`src/rtl/lsu_mem_port_if.sv`:
```
// Interfaces for lsu_mem_port.
//   lsu_core_if : execute-stage request/response handshake.
//     master = core (drives lsu_valid/we/funct3/addr/wdata)
//     slave  = LSU  (drives lsu_ready/done/rdata/err)
//   lsu_bus_if  : word-wide data memory port.
//     master = LSU    (drives mem_req/we/addr/be/wdata)
//     slave  = memory (drives mem_gnt/rvalid/rdata)
interface lsu_core_if #(
  parameter int XLEN   = 32,
  parameter int ADDR_W = 32
);
  logic              lsu_valid;
  logic              lsu_ready;
  logic              lsu_we;
  logic [2:0]        lsu_funct3;
  logic [ADDR_W-1:0] lsu_addr;
  logic [XLEN-1:0]   lsu_wdata;
  logic              lsu_done;
  logic [XLEN-1:0]   lsu_rdata;
  logic              lsu_err;

  modport master (
    output lsu_valid, lsu_we, lsu_funct3, lsu_addr, lsu_wdata,
    input  lsu_ready, lsu_done, lsu_rdata, lsu_err
  );
  modport slave (
    input  lsu_valid, lsu_we, lsu_funct3, lsu_addr, lsu_wdata,
    output lsu_ready, lsu_done, lsu_rdata, lsu_err
  );
endinterface

interface lsu_bus_if #(
  parameter int XLEN   = 32,
  parameter int ADDR_W = 32
);
  localparam int NB = XLEN / 8;

  logic              mem_req;
  logic              mem_gnt;
  logic              mem_we;
  logic [ADDR_W-1:0] mem_addr;
  logic [NB-1:0]     mem_be;
  logic [XLEN-1:0]   mem_wdata;
  logic              mem_rvalid;
  logic [XLEN-1:0]   mem_rdata;

  modport master (
    output mem_req, mem_we, mem_addr, mem_be, mem_wdata,
    input  mem_gnt, mem_rvalid, mem_rdata
  );
  modport slave (
    input  mem_req, mem_we, mem_addr, mem_be, mem_wdata,
    output mem_gnt, mem_rvalid, mem_rdata
  );
endinterface

```
`src/rtl/lsu_mem_port.sv`:
```
// lsu_mem_port: load/store unit between execute stage and a word-wide data memory.
//   Accepts one load/store per handshake, drives byte enables, lane-steers store
//   data, sign/zero-extends load data, optionally splits word-crossing accesses.
// Ports:
//   clk   : rising-edge clock
//   reset : asynchronous active-low reset
//   core  : lsu_core_if.slave  (lsu_valid/ready/we/funct3/addr/wdata/done/rdata/err)
//   mem   : lsu_bus_if.master  (mem_req/gnt/we/addr/be/wdata/rvalid/rdata)
// Build option:
//   LSU_MISALIGN_SPLIT_EN defined   -> word-crossing accesses become two transactions.
//   LSU_MISALIGN_SPLIT_EN undefined -> word-crossing accesses finish with lsu_err=1.
module lsu_mem_port #(
  parameter int XLEN   = 32,
  parameter int ADDR_W = 32
) (
  input logic       clk,
  input logic       reset,
  lsu_core_if.slave core,
  lsu_bus_if.master mem
);
  localparam int NB = XLEN / 8;
  localparam int OW = $clog2(NB);
`ifdef LSU_MISALIGN_SPLIT_EN
  localparam bit SPLIT_EN = 1'b1;
`else
  localparam bit SPLIT_EN = 1'b0;
`endif

  typedef enum logic [2:0] {
    IDLE,
    REQ0,
    WAIT0,
`ifdef LSU_MISALIGN_SPLIT_EN
    REQ1,
    WAIT1,
`endif
    DONE
  } state_e;

  state_e state_q, state_d;

  logic              we_q;
  logic [2:0]        f3_q;
  logic [ADDR_W-1:0] addr_q;
  logic [XLEN-1:0]   wdata_q;
  logic              split_q;
  logic [XLEN-1:0]   rdata_q;
  logic              err_q;
`ifdef LSU_MISALIGN_SPLIT_EN
  logic [XLEN-1:0]   lo_q;     // part-0 read word, held until part 1 returns
`endif

  // Pick the addressed bytes out of {part1, part0}, then extend from the access size.
  function automatic logic [XLEN-1:0] load_ext(input logic [2*XLEN-1:0] pair,
                                               input logic [OW-1:0]     off,
                                               input logic [2:0]        f3);
    logic [2*XLEN-1:0] s;
    logic [XLEN-1:0]   raw;
    int                sh;
    s   = pair >> (8 * int'(off));
    raw = s[XLEN-1:0];
    sh  = XLEN - (8 << f3[1:0]);
    raw = raw << sh;
    if (f3[2]) return raw >> sh;
    return XLEN'($signed(raw) >>> sh);
  endfunction

  // ---------------- request decode (IDLE, from live inputs) ----------------
  logic [OW-1:0] in_off;
  logic [3:0]    in_size;
  logic          in_legal, in_cross, in_bad, accept;

  always_comb begin
    in_off  = core.lsu_addr[OW-1:0];
    in_size = 4'd1 << core.lsu_funct3[1:0];
    if (core.lsu_we)
      in_legal = !core.lsu_funct3[2] && !(XLEN == 32 && core.lsu_funct3[1:0] == 2'b11);
    else
      in_legal = (core.lsu_funct3 != 3'b111) &&
                 !(XLEN == 32 && (core.lsu_funct3 == 3'b011 || core.lsu_funct3 == 3'b110));
    in_cross = (int'(in_off) + int'(in_size)) > NB;
    in_bad   = !in_legal || (in_cross && !SPLIT_EN);
    accept   = (state_q == IDLE) && core.lsu_valid;
  end

  // ---------------- lane steering from registered request ----------------
  logic [OW-1:0]     off;
  logic [3:0]        size;
  logic [XLEN-1:0]   wd_trim;
  logic [2*XLEN-1:0] lane_wd;   // low half = part 0 lanes, high half = part 1 lanes
  logic [2*NB-1:0]   lane_be;
  logic [ADDR_W-1:0] word0, word1;
  int                wsh;

  always_comb begin
    off     = addr_q[OW-1:0];
    size    = 4'd1 << f3_q[1:0];
    wsh     = XLEN - 8 * int'(size);
    // Drop rs2 bits above the access size so unused lanes carry zero.
    wd_trim = (wdata_q << wsh) >> wsh;
    lane_wd = {{XLEN{1'b0}}, wd_trim} << (8 * int'(off));
    lane_be = (2*NB)'((32'd1 << size) - 32'd1) << off;
    word0   = {addr_q[ADDR_W-1:OW], {OW{1'b0}}};
    word1   = word0 + ADDR_W'(NB);   // wraps at top of address space
  end

  // ---------------- FSM: state register ----------------
  always_ff @(posedge clk or negedge reset) begin
    if (!reset) state_q <= IDLE;
    else        state_q <= state_d;
  end

  // ---------------- FSM: next state ----------------
  always_comb begin
    state_d = state_q;
    case (state_q)
      IDLE:  if (core.lsu_valid) state_d = in_bad ? DONE : REQ0;
      REQ0:  if (mem.mem_gnt) state_d = WAIT0;
`ifdef LSU_MISALIGN_SPLIT_EN
      WAIT0: if (mem.mem_rvalid) state_d = split_q ? REQ1 : DONE;
      REQ1:  if (mem.mem_gnt) state_d = WAIT1;
      WAIT1: if (mem.mem_rvalid) state_d = DONE;
`else
      WAIT0: if (mem.mem_rvalid) state_d = DONE;
`endif
      DONE:  state_d = IDLE;
      default: state_d = IDLE;
    endcase
  end

  // ---------------- FSM: outputs ----------------
  always_comb begin
    mem.mem_req   = 1'b0;
    mem.mem_we    = 1'b0;
    mem.mem_addr  = '0;
    mem.mem_be    = '0;
    mem.mem_wdata = '0;
    case (state_q)
      REQ0: begin
        mem.mem_req   = 1'b1;
        mem.mem_we    = we_q;
        mem.mem_addr  = word0;
        mem.mem_be    = lane_be[NB-1:0];
        mem.mem_wdata = we_q ? lane_wd[XLEN-1:0] : '0;
      end
`ifdef LSU_MISALIGN_SPLIT_EN
      REQ1: begin
        mem.mem_req   = 1'b1;
        mem.mem_we    = we_q;
        mem.mem_addr  = word1;
        mem.mem_be    = lane_be[2*NB-1:NB];
        mem.mem_wdata = we_q ? lane_wd[2*XLEN-1:XLEN] : '0;
      end
`endif
      default: ;
    endcase
    core.lsu_ready = (state_q == IDLE);
    core.lsu_done  = (state_q == DONE);
    core.lsu_rdata = rdata_q;
    core.lsu_err   = err_q;
  end

  // ---------------- request capture / result ----------------
  // rdata/err only change on the way into DONE, so they hold the previous
  // result while the next access is in flight.
  always_ff @(posedge clk or negedge reset) begin
    if (!reset) begin
      we_q    <= 1'b0;
      f3_q    <= '0;
      addr_q  <= '0;
      wdata_q <= '0;
      split_q <= 1'b0;
      rdata_q <= '0;
      err_q   <= 1'b0;
`ifdef LSU_MISALIGN_SPLIT_EN
      lo_q    <= '0;
`endif
    end else begin
      if (accept) begin
        we_q    <= core.lsu_we;
        f3_q    <= core.lsu_funct3;
        addr_q  <= core.lsu_addr;
        wdata_q <= core.lsu_wdata;
        split_q <= in_cross;
        if (in_bad) begin
          rdata_q <= '0;
          err_q   <= 1'b1;
        end
      end
      if (state_q == WAIT0 && mem.mem_rvalid) begin
`ifdef LSU_MISALIGN_SPLIT_EN
        lo_q <= mem.mem_rdata;
`endif
        if (!split_q) begin
          rdata_q <= we_q ? '0 : load_ext({{XLEN{1'b0}}, mem.mem_rdata}, off, f3_q);
          err_q   <= 1'b0;
        end
      end
`ifdef LSU_MISALIGN_SPLIT_EN
      if (state_q == WAIT1 && mem.mem_rvalid) begin
        rdata_q <= we_q ? '0 : load_ext({mem.mem_rdata, lo_q}, off, f3_q);
        err_q   <= 1'b0;
      end
`endif
    end
  end

endmodule

```
`src/flat_wrapper.sv`:
```
// flat-port wrapper written by rule: the top's interface ports become plain ports
module lsu_mem_port_flat 
#(
  parameter int XLEN   = 32,
  parameter int ADDR_W = 32
)
  (clk, reset, core_lsu_valid, core_lsu_we, core_lsu_funct3, core_lsu_addr, core_lsu_wdata, core_lsu_ready, core_lsu_done, core_lsu_rdata, core_lsu_err, mem_mem_req, mem_mem_we, mem_mem_addr, mem_mem_be, mem_mem_wdata, mem_mem_gnt, mem_mem_rvalid, mem_mem_rdata);
  lsu_core_if #(.XLEN(XLEN), .ADDR_W(ADDR_W)) core_i ();
  lsu_bus_if #(.XLEN(XLEN), .ADDR_W(ADDR_W)) mem_i ();
  input logic clk;
  input logic reset;
  input wire logic [$bits(core_i.lsu_valid)-1:0] core_lsu_valid;
  input wire logic [$bits(core_i.lsu_we)-1:0] core_lsu_we;
  input wire logic [$bits(core_i.lsu_funct3)-1:0] core_lsu_funct3;
  input wire logic [$bits(core_i.lsu_addr)-1:0] core_lsu_addr;
  input wire logic [$bits(core_i.lsu_wdata)-1:0] core_lsu_wdata;
  output wire logic [$bits(core_i.lsu_ready)-1:0] core_lsu_ready;
  output wire logic [$bits(core_i.lsu_done)-1:0] core_lsu_done;
  output wire logic [$bits(core_i.lsu_rdata)-1:0] core_lsu_rdata;
  output wire logic [$bits(core_i.lsu_err)-1:0] core_lsu_err;
  output wire logic [$bits(mem_i.mem_req)-1:0] mem_mem_req;
  output wire logic [$bits(mem_i.mem_we)-1:0] mem_mem_we;
  output wire logic [$bits(mem_i.mem_addr)-1:0] mem_mem_addr;
  output wire logic [$bits(mem_i.mem_be)-1:0] mem_mem_be;
  output wire logic [$bits(mem_i.mem_wdata)-1:0] mem_mem_wdata;
  input wire logic [$bits(mem_i.mem_gnt)-1:0] mem_mem_gnt;
  input wire logic [$bits(mem_i.mem_rvalid)-1:0] mem_mem_rvalid;
  input wire logic [$bits(mem_i.mem_rdata)-1:0] mem_mem_rdata;
  assign core_i.lsu_valid = core_lsu_valid;
  assign core_i.lsu_we = core_lsu_we;
  assign core_i.lsu_funct3 = core_lsu_funct3;
  assign core_i.lsu_addr = core_lsu_addr;
  assign core_i.lsu_wdata = core_lsu_wdata;
  assign core_lsu_ready = core_i.lsu_ready;
  assign core_lsu_done = core_i.lsu_done;
  assign core_lsu_rdata = core_i.lsu_rdata;
  assign core_lsu_err = core_i.lsu_err;
  assign mem_mem_req = mem_i.mem_req;
  assign mem_mem_we = mem_i.mem_we;
  assign mem_mem_addr = mem_i.mem_addr;
  assign mem_mem_be = mem_i.mem_be;
  assign mem_mem_wdata = mem_i.mem_wdata;
  assign mem_i.mem_gnt = mem_mem_gnt;
  assign mem_i.mem_rvalid = mem_mem_rvalid;
  assign mem_i.mem_rdata = mem_mem_rdata;
  lsu_mem_port #(.XLEN(XLEN), .ADDR_W(ADDR_W)) u_core (.clk(clk), .reset(reset), .core(core_i), .mem(mem_i));
endmodule
```
`config.mk`:
```
export PLATFORM = asap7
export DESIGN_NAME = lsu_mem_port_flat
export DESIGN_NICKNAME = d
export VERILOG_FILES = /design/src/rtl/lsu_mem_port_if.sv /design/src/rtl/lsu_mem_port.sv /design/src/flat_wrapper.sv
export SDC_FILE = /design/constraint.sdc
export NUM_CORES = 1
export LEC_CHECK = 0
export BUFFER_PORTS_ARGS = -buffer_cell BUFx2_ASAP7_75t_R
export CORE_ASPECT_RATIO = 0.8
export CORE_MARGIN = 1
export CORE_UTILIZATION = 25
export CORNER = WC
export CTS_CLUSTER_DIAMETER = 5
export DETAILED_ROUTE_END_ITERATION = 10
export MAX_ROUTING_LAYER = M5
export PLACE_DENSITY = 0.44
export SYNTH_ARGS = -nofsm -noshare
export SYNTH_HDL_FRONTEND = slang
export SYNTH_SLANG_ARGS = --single-unit
```
`constraint.sdc`:
```
# times in ps, capacitances in fF
create_clock -name clk -period 604 [get_ports clk]
set_input_delay 0 -clock clk [delete_from_list [all_inputs] [get_ports clk]]
set_output_delay 0 -clock clk [all_outputs]
set_load 5 [all_outputs]
```
==> flow_metrics.env, run 1 <==
export IMPL_fillers=1947
export IMPL_syn_area_um2=93.0
export IMPL_top_usage_layer="M2"
export IMPL_reg2reg_depth=5
export IMPL_post_route_period_util_pct=96.0
export IMPL_numCtsBuffers=9
export IMPL_cap_violations=0
export IMPL_slowest_stage="NAND2x1"
export IMPL_drive_gt1_share_pct=46.4
export IMPL_power_density_nw_per_um2=8160
export IMPL_fp_dieW_um=23.6
export IMPL_reg2reg_to="u_core.core.lsu_rdata[31]"
export IMPL_fin_cells=1288
export IMPL_internal_power_mw=0.581
export IMPL_dieArea_um2=454
export IMPL_fin_skew_ps=5.85
export IMPL_whs_ps=4.63
export IMPL_whs_path_depth=4
export IMPL_combPwrFrac_pct=59.4
export IMPL_remaining_drc_errors=0
export IMPL_placementRows=63
export IMPL_crit_arrival_ps=580
export IMPL_start_kind="flop"
export IMPL_cts_tree="built"
export IMPL_synth_warnings=1
export IMPL_firstDrtPassIters=4
export IMPL_worst_hold_path_type="input pin to flop"
export IMPL_crit_path_max_incr_delay_ps=112
export IMPL_clk_latency_ps=83
export IMPL_clockBufferDepth=2
export IMPL_final_cell_mix="BUFx2, AO21x1, DFFASRHQNx1, TIEHIx1, NOR2x1"
export IMPL_critical_path_required_ps=604
export IMPL_p_leak_nw=1380
export IMPL_net_switching_power_mw=0.453
export IMPL_outcome="finished clean"
export IMPL_drt_iter0_drc=239
export IMPL_rsz0062_at_grt="false"
export IMPL_switching_share_pct=43.8
export IMPL_place_inst=1081
export IMPL_initial_utilization_pct=25.4
export IMPL_r2r_slack_ps=76
export IMPL_syn2layout_area_growth_pct=36.5
export IMPL_finalWeightedCongestion=0.581
export IMPL_use_m4_pct=2.63
export IMPL_fin_crit_ps=580
export IMPL_critPathMaxFanout=76
export IMPL_ir_drop_mv=2.12
export IMPL_use_m2_pct=19.7
export IMPL_root_buffer="BUFx8"
export IMPL_slew_headroom_pct=29.5
export IMPL_worst_pin_slew_ps=225
export IMPL_setup_viol=0
export IMPL_nets=1262
export IMPL_max_freq_ghz=1.72
export IMPL_die_h_um=19.2
export IMPL_cp_top_family="simple AND/OR/NAND/NOR gates"
export IMPL_setup_tns_ps=0
export IMPL_drtAntennaViolNets=0
export IMPL_ys_ff_latch=104
export IMPL_drv_slew=0
export IMPL_vias=8267
export IMPL_reg2reg_from="u_core.addr_q[0]"
export IMPL_hold_violations=0
export IMPL_critical_path_cell_chain="BUFx6f, NAND2x1, OR3x1, OA21x2, OAI21x1, AND2x2, BUFx2"
export IMPL_grt_max_degree=77
export IMPL_grt_pass1_vias=7659
export IMPL_grt_pass1_wl_mm=4.37
export IMPL_wire_per_inst_um=2.27
export IMPL_path_buf_inv=2
export IMPL_pwr_share_seq_pct=30.0
export IMPL_p_clk_share_pct=10.6
export IMPL_worst_setup_path_type="flop to output port"
export IMPL_holdPathEnd="u_core.addr_q[1]"
export IMPL_grtUsageTotal_pct=10.2
export IMPL_synth_seq_area_share_pct=42.4
export IMPL_io_pins=210
export IMPL_coreArea_um2=366
export IMPL_num_antenna_cells=0
export IMPL_dp_hpwl_mm=2.11
export IMPL_yosysUniqueCellTypes=29
export IMPL_vias_per_cell=6.42
export IMPL_setup_worst_path_end_class="output port"
export IMPL_grt_util_m3_pct=14.0
export IMPL_io_buffers=207
export IMPL_cts_clk_slew_worst_paths_ps=30
export IMPL_drt_total_wl_mm=2.93
export IMPL_clock_sinks=104
export IMPL_syn_avg_cell_area_um2=0.129
export IMPL_grt_ovfl_total=0
export IMPL_min_from="core_lsu_addr[1]"
export IMPL_netlist_instances=720
export IMPL_htree_levels=3
export IMPL_final_common_cell="BUFx2"
-- tightest hold or removal path, delay by kind of cell --
family,cells,cell delay (ps)
AOI/OAI and AO/OA,1,26
buffers and inverters,2,55
and+or+nand+nor,1,32
-- sequential cells by signal, indices dropped and copies added (netlist names) --
register and flops:
u_core.core.lsu_err 1, u_core.f3_q 3, u_core.wdata_q 32, u_core.core.lsu_rdata 32
u_core.state_q 2, u_core.split_q 1, u_core.we_q 1, u_core.addr_q 32
-- kinds of logic (layout without fill, tap and decap cells) --
family                    count (synthesis)  count (layout)  synth area share, %
and+or+nand+nor                         232             232                 22.1
xor gates and xnor gates                  1               1                0.172
buffers and inverters                   160             498                 10.9
DFF                                     104             104                 42.4
AOI/OAI and AO/OA                       221             221                 24.3
other                                     2             106               0.0941
-- power groups by stage --
stage	Combinational (mW)	Sequential, mW	Clock (mW)
2_1_floorplan	0.483	0.297	0
3_3_place_gp	0.555	0.315	0
3_5_place_dp	0.556	0.314	0
4_1_cts	0.616	0.312	0.113
5_1_grt	0.648	0.317	0.118
6_report	0.615	0.311	0.110
-- routing by layer --
layer  vias to the layer above  routed length (um)
M7                           -                   0
M6                           0                   0
M5                           0                 107
M4                         119                 213
M3                         425                1280
M2                        4557                1330
M1                        3166                   -
-- synth_stat cells (all sizes together) --
library cell	n	area, um2
AO21	113	9.89
DFFASRHQN	104	39.4
NOR2	93	8.14
BUF	91	7.12
INV	69	3.05
AND2	51	4.52
OA211	38	4.43
AO32	28	3.27
NAND2	24	2.10
OR3	24	2.10
AND3	23	2.01
OAI21	15	1.75
OA21	10	1.02
AO22	7	0.919
AOI21	7	0.816
AND4	6	0.612
OR2	6	0.525
OR4	4	0.408
AO221	2	0.292
AND5	1	0.117
AO211	1	0.233
TIEHI	1	0.0437
TIELO	1	0.0437
XOR2	1	0.160
-- timing repair --
item	in CTS	in global routing
setup endpoints to repair	0	9
hold endpoints to repair	130	1
setup buffers	0	0
hold buffers	190	1
-- worst max-delay path by stage --
| stage | start | end | slack (ps) | cells past startpoint |
|---|---|---|---|---|
| 2_1_floorplan | u_core.addr_q[1] | u_core.core.lsu_rdata[22] | 184 | 8 |
| 3_3_place_gp | u_core.addr_q[0] | u_core.core.lsu_rdata[31] | 96 | 5 |
| 3_5_place_dp | u_core.addr_q[0] | u_core.core.lsu_rdata[31] | 94 | 5 |
| 4_1_cts | u_core.state_q[0] | mem_mem_addr[13] | 32 | 5 |
| 5_1_grt | u_core.addr_q[0] | mem_mem_wdata[22] | 5 | 7 |
| 6_report | u_core.addr_q[0] | mem_mem_wdata[22] | 24 | 7 |
-- layout make-up --
class / instances / area (um2) / share of cell area [%]
Multi-Input combinational cell: 454 / 43.4 / 34.2
Sequential cell: 104 / 39.4 / 31.1
Timing Repair Buffer: 413 / 30.5 / 24.0
Tie cell: 106 / 4.64 / 3.65
Tap cell: 126 / 3.67 / 2.89
Inverter: 69 / 3.05 / 2.40
Clock buffer: 12 / 2.00 / 1.57
Clock inverter: 4 / 0.335 / 0.264
-- per-stage QoR --
step	util [%]	setup slack [ps]	cell area [um2]	power (mW)
after floorplan	-	184	97.5	0.780
after global placement	30.2	96.1	111	0.870
after detailed placement	30.2	93.6	111	0.871
after CTS	34.7	31.5	127	1.04
after global routing	34.7	5.15	127	1.08
final	34.7	24.3	127	1.04
Power figures use the tool's default switching activity.
==> run 2: changes to the inputs <==
Settings changed: ABC_AREA from default to 1, CAP_MARGIN from default to 20, PLACE_DENSITY 0.44 to 0.43.
==> run 2 against run 1 <==
  * Wire length increased by 5.6%
  * Core utilization increased by 0.77 points
  * Global-route usage decreased by 0.12 points
  * Sequential power increased by 5%
  * Clock power increased by 8%
  * Critical path depth unchanged
  * Combinational power increased by 27%
  * First-iteration DRC count decreased by 48%
  * Via count increased by 6.2%
  * Sequential cell count unchanged
  * Setup slack improved by 18 ps
  * Non-clock buffer count increased by 56
  * Highest routed layer unchanged
==> flow_metrics.env, run 2 <==
export IMPL_die_h_um=19.9
export IMPL_syn2layout_area_growth_pct=40.8
export IMPL_drv_slew=0
export IMPL_io_pins=210
export IMPL_ir_drop_mv=2.57
export IMPL_max_freq_ghz=1.78
export IMPL_fp_dieW_um=24.4
export IMPL_yosysTopAreaCellShare_pct=39.2
export IMPL_start_kind="flop"
export IMPL_hold_violations=0
export IMPL_remaining_drc_errors=0
export IMPL_maxUsedRoutingLayer="M5"
export IMPL_grt_pass1_vias=8451
export IMPL_synth_most_common_cell="NOR2x1"
export IMPL_drtAntennaViolNets=0
export IMPL_coreArea_um2=399
export IMPL_numCtsBuffers=9
export IMPL_fin_skew_ps=6.15
export IMPL_nets=1402
export IMPL_clock_sinks=104
export IMPL_wl_m4_um=212
export IMPL_vias_per_cell=6.12
export IMPL_outcome="finished clean"
export IMPL_setup_tns_ps=0
export IMPL_drt_iter0_drc=125
export IMPL_initial_utilization_pct=25.2
export IMPL_synth_area_top_cells="DFFASRHQNx1, NOR2x1, OAI21x1"
export IMPL_yosys_area_top_type="DFFASRHQNx1"
export IMPL_total_power_mw=1.23
export IMPL_clockBufferDepth=2
export IMPL_final_common_cell="BUFx2"
export IMPL_root_buffer="BUFx8"
export IMPL_setup_worst_path_end_class="output port"
export IMPL_fin_crit_ps=562
export IMPL_placementRows=66
export IMPL_slew_headroom_pct=17.5
export IMPL_dp_hpwl_mm=2.28
export IMPL_num_antenna_cells=0
export IMPL_power_density_nw_per_um2=8670
export IMPL_p_leak_nw=1540
export IMPL_drt_m2_wl_mm=1.29
export IMPL_regArea_um2=39.4
export IMPL_ys_ff_latch=104
export IMPL_grt_max_degree=77
export IMPL_firstDrtPassIters=3
export IMPL_drive_gt1_share_pct=45.2
export IMPL_worst_pin_slew_ps=264
export IMPL_yosysUniqueCellTypes=29
export IMPL_crit_arrival_ps=562
export IMPL_grt_ovfl_total=0
export IMPL_drt_total_wl_mm=3.09
export IMPL_dieArea_um2=487
export IMPL_crit_path_max_incr_delay_ps=132
export IMPL_htree_levels=3
export IMPL_synth_ff_type="DFFASRHQNx1"
export IMPL_post_route_period_util_pct=93.1
export IMPL_cap_violations=0
export IMPL_critical_path_required_ps=604
export IMPL_netlist_instances=772
export IMPL_synth_warnings=1
export IMPL_io_buffers=207
export IMPL_critPathMaxFanout=10
export IMPL_multi_input_area_um2=52.9
export IMPL_syn_avg_cell_area_um2=0.130
export IMPL_setup_viol=0
export IMPL_syn_area_um2=101
export IMPL_synth_commonest_cells="NOR2x1, DFFASRHQNx1, AO21x1, OAI21x1, INVx1"
export IMPL_finalWeightedCongestion=0.570
export IMPL_rsz0062_at_grt="false"
export IMPL_synth_async_reset_ratio_pct=100
export IMPL_slowest_stage="DFFASRHQNx1"
export IMPL_cts_clk_slew_worst_paths_ps=32
export IMPL_dr_wl_m3_mm=1.43
export IMPL_grt_pass1_wl_mm=4.61
export IMPL_synth_seq_area_share_pct=39.2
export IMPL_vias=8783
export IMPL_cts_tree="built"
export IMPL_worst_setup_path_type="flop to output port"
export IMPL_worst_hold_path_type="input pin to flop"
export IMPL_grtUsageTotal_pct=10.1
export IMPL_wire_per_inst_um=2.16
export IMPL_critical_path_cell_chain="INVx2, NOR2x2, NAND2x1, NOR2x2, INVx2, AOI22x1, BUFx2"
export IMPL_final_cell_mix="BUFx2, NOR2x1, DFFASRHQNx1, TIEHIx1, AO21x1"
export IMPL_clk_latency_ps=84
export IMPL_fillers=2178
## run 2: changes by cell type after synthesis, sizes merged, moves of 7 or more
cell and change:
OAI21 +64, NOR2 +58, OA211 -37, BUF -32, AOI21 +31, NAND2 +30
AO32 -28, AO21 -22, OA21 +15, AO22 -7
## run 2: per-stage QoR
stage / cell area, um2 / instances / setup WS [ps] / util, % / hold WS [ps]
3_5_place_dp: 121 / 1176 / 107 / 30.3 / 36.6
4_1_cts: 142 / 1431 / 8.28 / 35.4 / 0.00196
3_3_place_gp: 121 / 1176 / 111 / 30.3 / 36.2
6_report: 142 / 1434 / 41.9 / 35.5 / 1.76
2_1_floorplan: 105 / 876 / 207 / - / -28.2
5_1_grt: 142 / 1434 / 13.5 / 35.5 / 1.83
## run 2: kinds of logic (layout without fill, tap and decap cells)
group	Yosys count	in the layout	share of synthesized area (%)
buf+inv	126	552	8.17
compound gates	246	246	26.0
flops	104	104	39.2
other cells	2	106	0.0869
simple gates	294	294	26.6
## run 2: power breakdown
| group | internal, mW | leakage [nW] | switching [mW] | total (mW) |
|---|---|---|---|---|
| logic | 0.331 | 1260 | 0.451 | 0.783 |
| clock network | 0.0521 | 48.3 | 0.0672 | 0.119 |
| registers | 0.265 | 230 | 0.0615 | 0.326 |
| total | 0.648 | 1540 | 0.580 | 1.23 |
## run 2: final timing paths
kind	slack, ps	cells past startpoint	from	end
max	42	7	u_core.state_q[1]	mem_mem_wdata[20]
min	2	6	mem_mem_rdata[22]	u_core.core.lsu_rdata[14]
max reg2reg	98	9	u_core.addr_q[1]	u_core.core.lsu_rdata[2]
min reg2reg	107	3	u_core.core.lsu_rdata[2]	u_core.core.lsu_rdata[2]
max in group asynchronous	522	5	reset	u_core.addr_q[4]
min in group asynchronous	10	5	reset	u_core.wdata_q[6]
## run 2: metal layers
metal  global-route usage (%)  vias up
M5                       2.16        0
M3                       15.1      411
M2                       18.0     4794
M6                          -        0
M1                          -     3438
M4                       2.50      140
M7                          -        -
## run 2: timing repair
action	CTS	global route
setup buffers	0	3
setup endpoints to repair	0	8
hold buffers	239	0
hold endpoints to repair	149	0
## run 2: final cells by class
| class | count | share of cell area, % |
|---|---|---|
| multi-input cells | 540 | 37.3 |
| clock buffers | 10 | 1.25 |
| clock inverters | 6 | 0.843 |
| tie cells | 106 | 3.27 |
| flip-flops and latches | 104 | 27.8 |
| well taps | 132 | 2.72 |
| repair buffers | 469 | 24.5 |
| inverters | 67 | 2.26 |
## run 2: worst max-delay path, delay by kind of cell (launching register included)
kind	cells	cell delay [ps]
AND/OR/NAND/NOR	3	170
buffers and inverters	3	138
flip-flops	1	132
AO/OA/AOI/OAI	1	33
==> run 3: changes to the inputs <==
Settings changed: ABC_AREA 1 to default, CORE_ASPECT_RATIO 0.8 to 0.7, PLACE_DENSITY 0.43 to 0.44.
==> run 3 against run 2 <==
  * Clock skew fell by 0.41 ps
  * Core utilization fell by 0.65 points
  * Highest routed layer unchanged
  * Cell area fell by 9.9%
  * Sequential power fell by 6%
  * Sequential share of layout area rose by 3.1 points
  * Maximum frequency fell by 2.2%
  * Non-clock buffer count fell by 49
  * Largest power group unchanged
==> flow_metrics.env, run 3 (same netlist as run 1, synthesis figures left out) <==
export IMPL_syn2layout_area_growth_pct=37.3
export IMPL_die_h_um=18.1
export IMPL_io_buffers=207
export IMPL_remaining_drc_errors=0
export IMPL_internal_power_mw=0.576
export IMPL_combPwrFrac_pct=59.8
export IMPL_grt_max_degree=77
export IMPL_grt_pass1_vias=7769
export IMPL_grt_pass1_wl_mm=4.37
export IMPL_p_clk_share_pct=10.7
export IMPL_grtUsageTotal_pct=10.2
export IMPL_io_pins=210
export IMPL_reg2reg_to="u_core.core.lsu_rdata[31]"
export IMPL_rsz0062_at_grt="false"
export IMPL_clk_latency_ps=84
export IMPL_whs_path_depth=4
export IMPL_hold_violations=0
export IMPL_dp_hpwl_mm=2.10
export IMPL_max_freq_ghz=1.74
export IMPL_fin_crit_ps=575
export IMPL_drv_slew=0
export IMPL_drt_total_wl_mm=2.94
export IMPL_fillers=1942
export IMPL_crit_arrival_ps=575
export IMPL_drt_m2_wl_mm=1.32
export IMPL_fin_skew_ps=5.73
export IMPL_wire_per_inst_um=2.28
export IMPL_final_cell_mix="BUFx2, AO21x1, DFFASRHQNx1, TIEHIx1, NOR2x1"
export IMPL_reg2reg_depth=5
export IMPL_drt_iter0_drc=190
export IMPL_drive_gt1_share_pct=46.7
export IMPL_slew_headroom_pct=20.3
export IMPL_cts_tree="built"
export IMPL_numCtsBuffers=9
export IMPL_net_switching_power_mw=0.466
export IMPL_reg2reg_from="u_core.addr_q[0]"
export IMPL_vias_per_cell=6.43
export IMPL_firstDrtPassIters=3
export IMPL_dieArea_um2=454
export IMPL_p_leak_nw=1380
export IMPL_htree_levels=3
export IMPL_critPathMaxFanout=12
export IMPL_final_common_cell="BUFx2"
export IMPL_post_route_period_util_pct=95.2
export IMPL_coreArea_um2=366
export IMPL_clockBufferDepth=2
export IMPL_worst_setup_path_type="flop to output port"
export IMPL_r2r_slack_ps=92
export IMPL_placementRows=59
export IMPL_finalWeightedCongestion=0.633
export IMPL_grt_ovfl_total=0
export IMPL_nets=1269
export IMPL_cap_violations=0
export IMPL_whs_ps=5.86
export IMPL_setup_worst_path_end_class="output port"
export IMPL_total_power_mw=1.04
export IMPL_outcome="finished clean"
export IMPL_wl_m4_um=225
export IMPL_holdPathEnd="u_core.addr_q[1]"
export IMPL_drtAntennaViolNets=0
export IMPL_cts_clk_slew_worst_paths_ps=32
export IMPL_num_antenna_cells=0
export IMPL_setup_viol=0
export IMPL_clock_sinks=104
export IMPL_initial_utilization_pct=25.4
export IMPL_setup_tns_ps=0
export IMPL_fp_dieW_um=25.0
export IMPL_ir_drop_mv=2.39
export IMPL_root_buffer="BUFx8"
export IMPL_pwr_share_seq_pct=29.5
export IMPL_power_density_nw_per_um2=8170
export IMPL_worst_pin_slew_ps=255
export IMPL_cts_setup_buffers=0
export IMPL_min_from="core_lsu_addr[1]"
export IMPL_dr_wl_m3_mm=1.26
export IMPL_critical_path_required_ps=604
export IMPL_vias=8274
export IMPL_start_kind="flop"
export IMPL_worst_hold_path_type="input pin to flop"
export IMPL_switching_share_pct=44.6
[run 3: changes by cell type in the layout (fill, tap and decap cells not counted), sizes merged, moves of 6 or more]
cell,change
OAI21,-64
NOR2,-58
BUF,-50
OA211,+37
AOI21,-31
NAND2,-30
AO32,+28
AO21,+22
OA21,-15
AO22,+7
AND2,+6
AND4,+6
[run 3: through the flow]
step           area (um2)  setup WS [ps]  util, %  cells
2_1_floorplan        97.5            184        -    824
3_3_place_gp          110           95.9     30.1   1075
3_5_place_dp          110           91.9     30.1   1075
4_1_cts               127           15.8     34.8   1285
5_1_grt               128           9.95     34.8   1287
6_report              128           29.2     34.8   1287
[run 3: how the worst max path moves through the flow]
| stage | slack, ps | to | startpoint | depth (start not counted) |
|---|---|---|---|---|
| 2_1_floorplan | 184 | u_core.core.lsu_rdata[22] | u_core.addr_q[1] | 8 |
| 3_3_place_gp | 96 | u_core.core.lsu_rdata[31] | u_core.addr_q[0] | 5 |
| 3_5_place_dp | 92 | u_core.core.lsu_rdata[31] | u_core.addr_q[0] | 5 |
| 4_1_cts | 16 | mem_mem_wdata[22] | u_core.f3_q[1] | 7 |
| 5_1_grt | 10 | mem_mem_wdata[7] | u_core.f3_q[0] | 5 |
| 6_report | 29 | mem_mem_wdata[24] | u_core.f3_q[1] | 7 |
[run 3: power groups by stage]
stage	Sequential (mW)	Clock, mW	Combinational, mW
after floorplan	0.297	0	0.483
after global placement	0.313	0	0.562
after detailed placement	0.312	0	0.563
after CTS	0.308	0.115	0.624
after global routing	0.313	0.119	0.656
final	0.308	0.111	0.624
[run 3: final cells by class]
class / count / area, um2 / share of cell area [%]
Multi-Input combinational cell: 454 / 43.4 / 34.0
Sequential cell: 104 / 39.4 / 30.9
Timing Repair Buffer: 420 / 31.0 / 24.3
Tie cell: 106 / 4.64 / 3.63
Tap cell: 118 / 3.44 / 2.69
Inverter: 69 / 3.05 / 2.39
Clock buffer: 9 / 1.57 / 1.23
Clock inverter: 7 / 1.18 / 0.925
[run 3: worst max-delay path: stages, from the launching register on]
cell	delay, ps
DFFASRHQNx1	121
BUFx2	75
AND2x2	72
OAI21x1	23
OA211x2	70
AO32x1	49
AND2x2	31
BUFx2	43
[run 3: per-layer routing]
layer / share of wire (%) / GRT usage (%) / up-vias
M6: 0 / - / 0
M5: 4.4 / 2.06 / 0
M4: 7.7 / 3.18 / 142
M3: 43 / 14.1 / 430
M7: 0 / - / -
M1: - / - / 3180
M2: 45 / 19.4 / 4522
[run 3: what timing repair did]
item | CTS | global route
hold endpoints to repair | 142 | 2
setup endpoints to repair | 0 | 1
hold buffers | 194 | 2
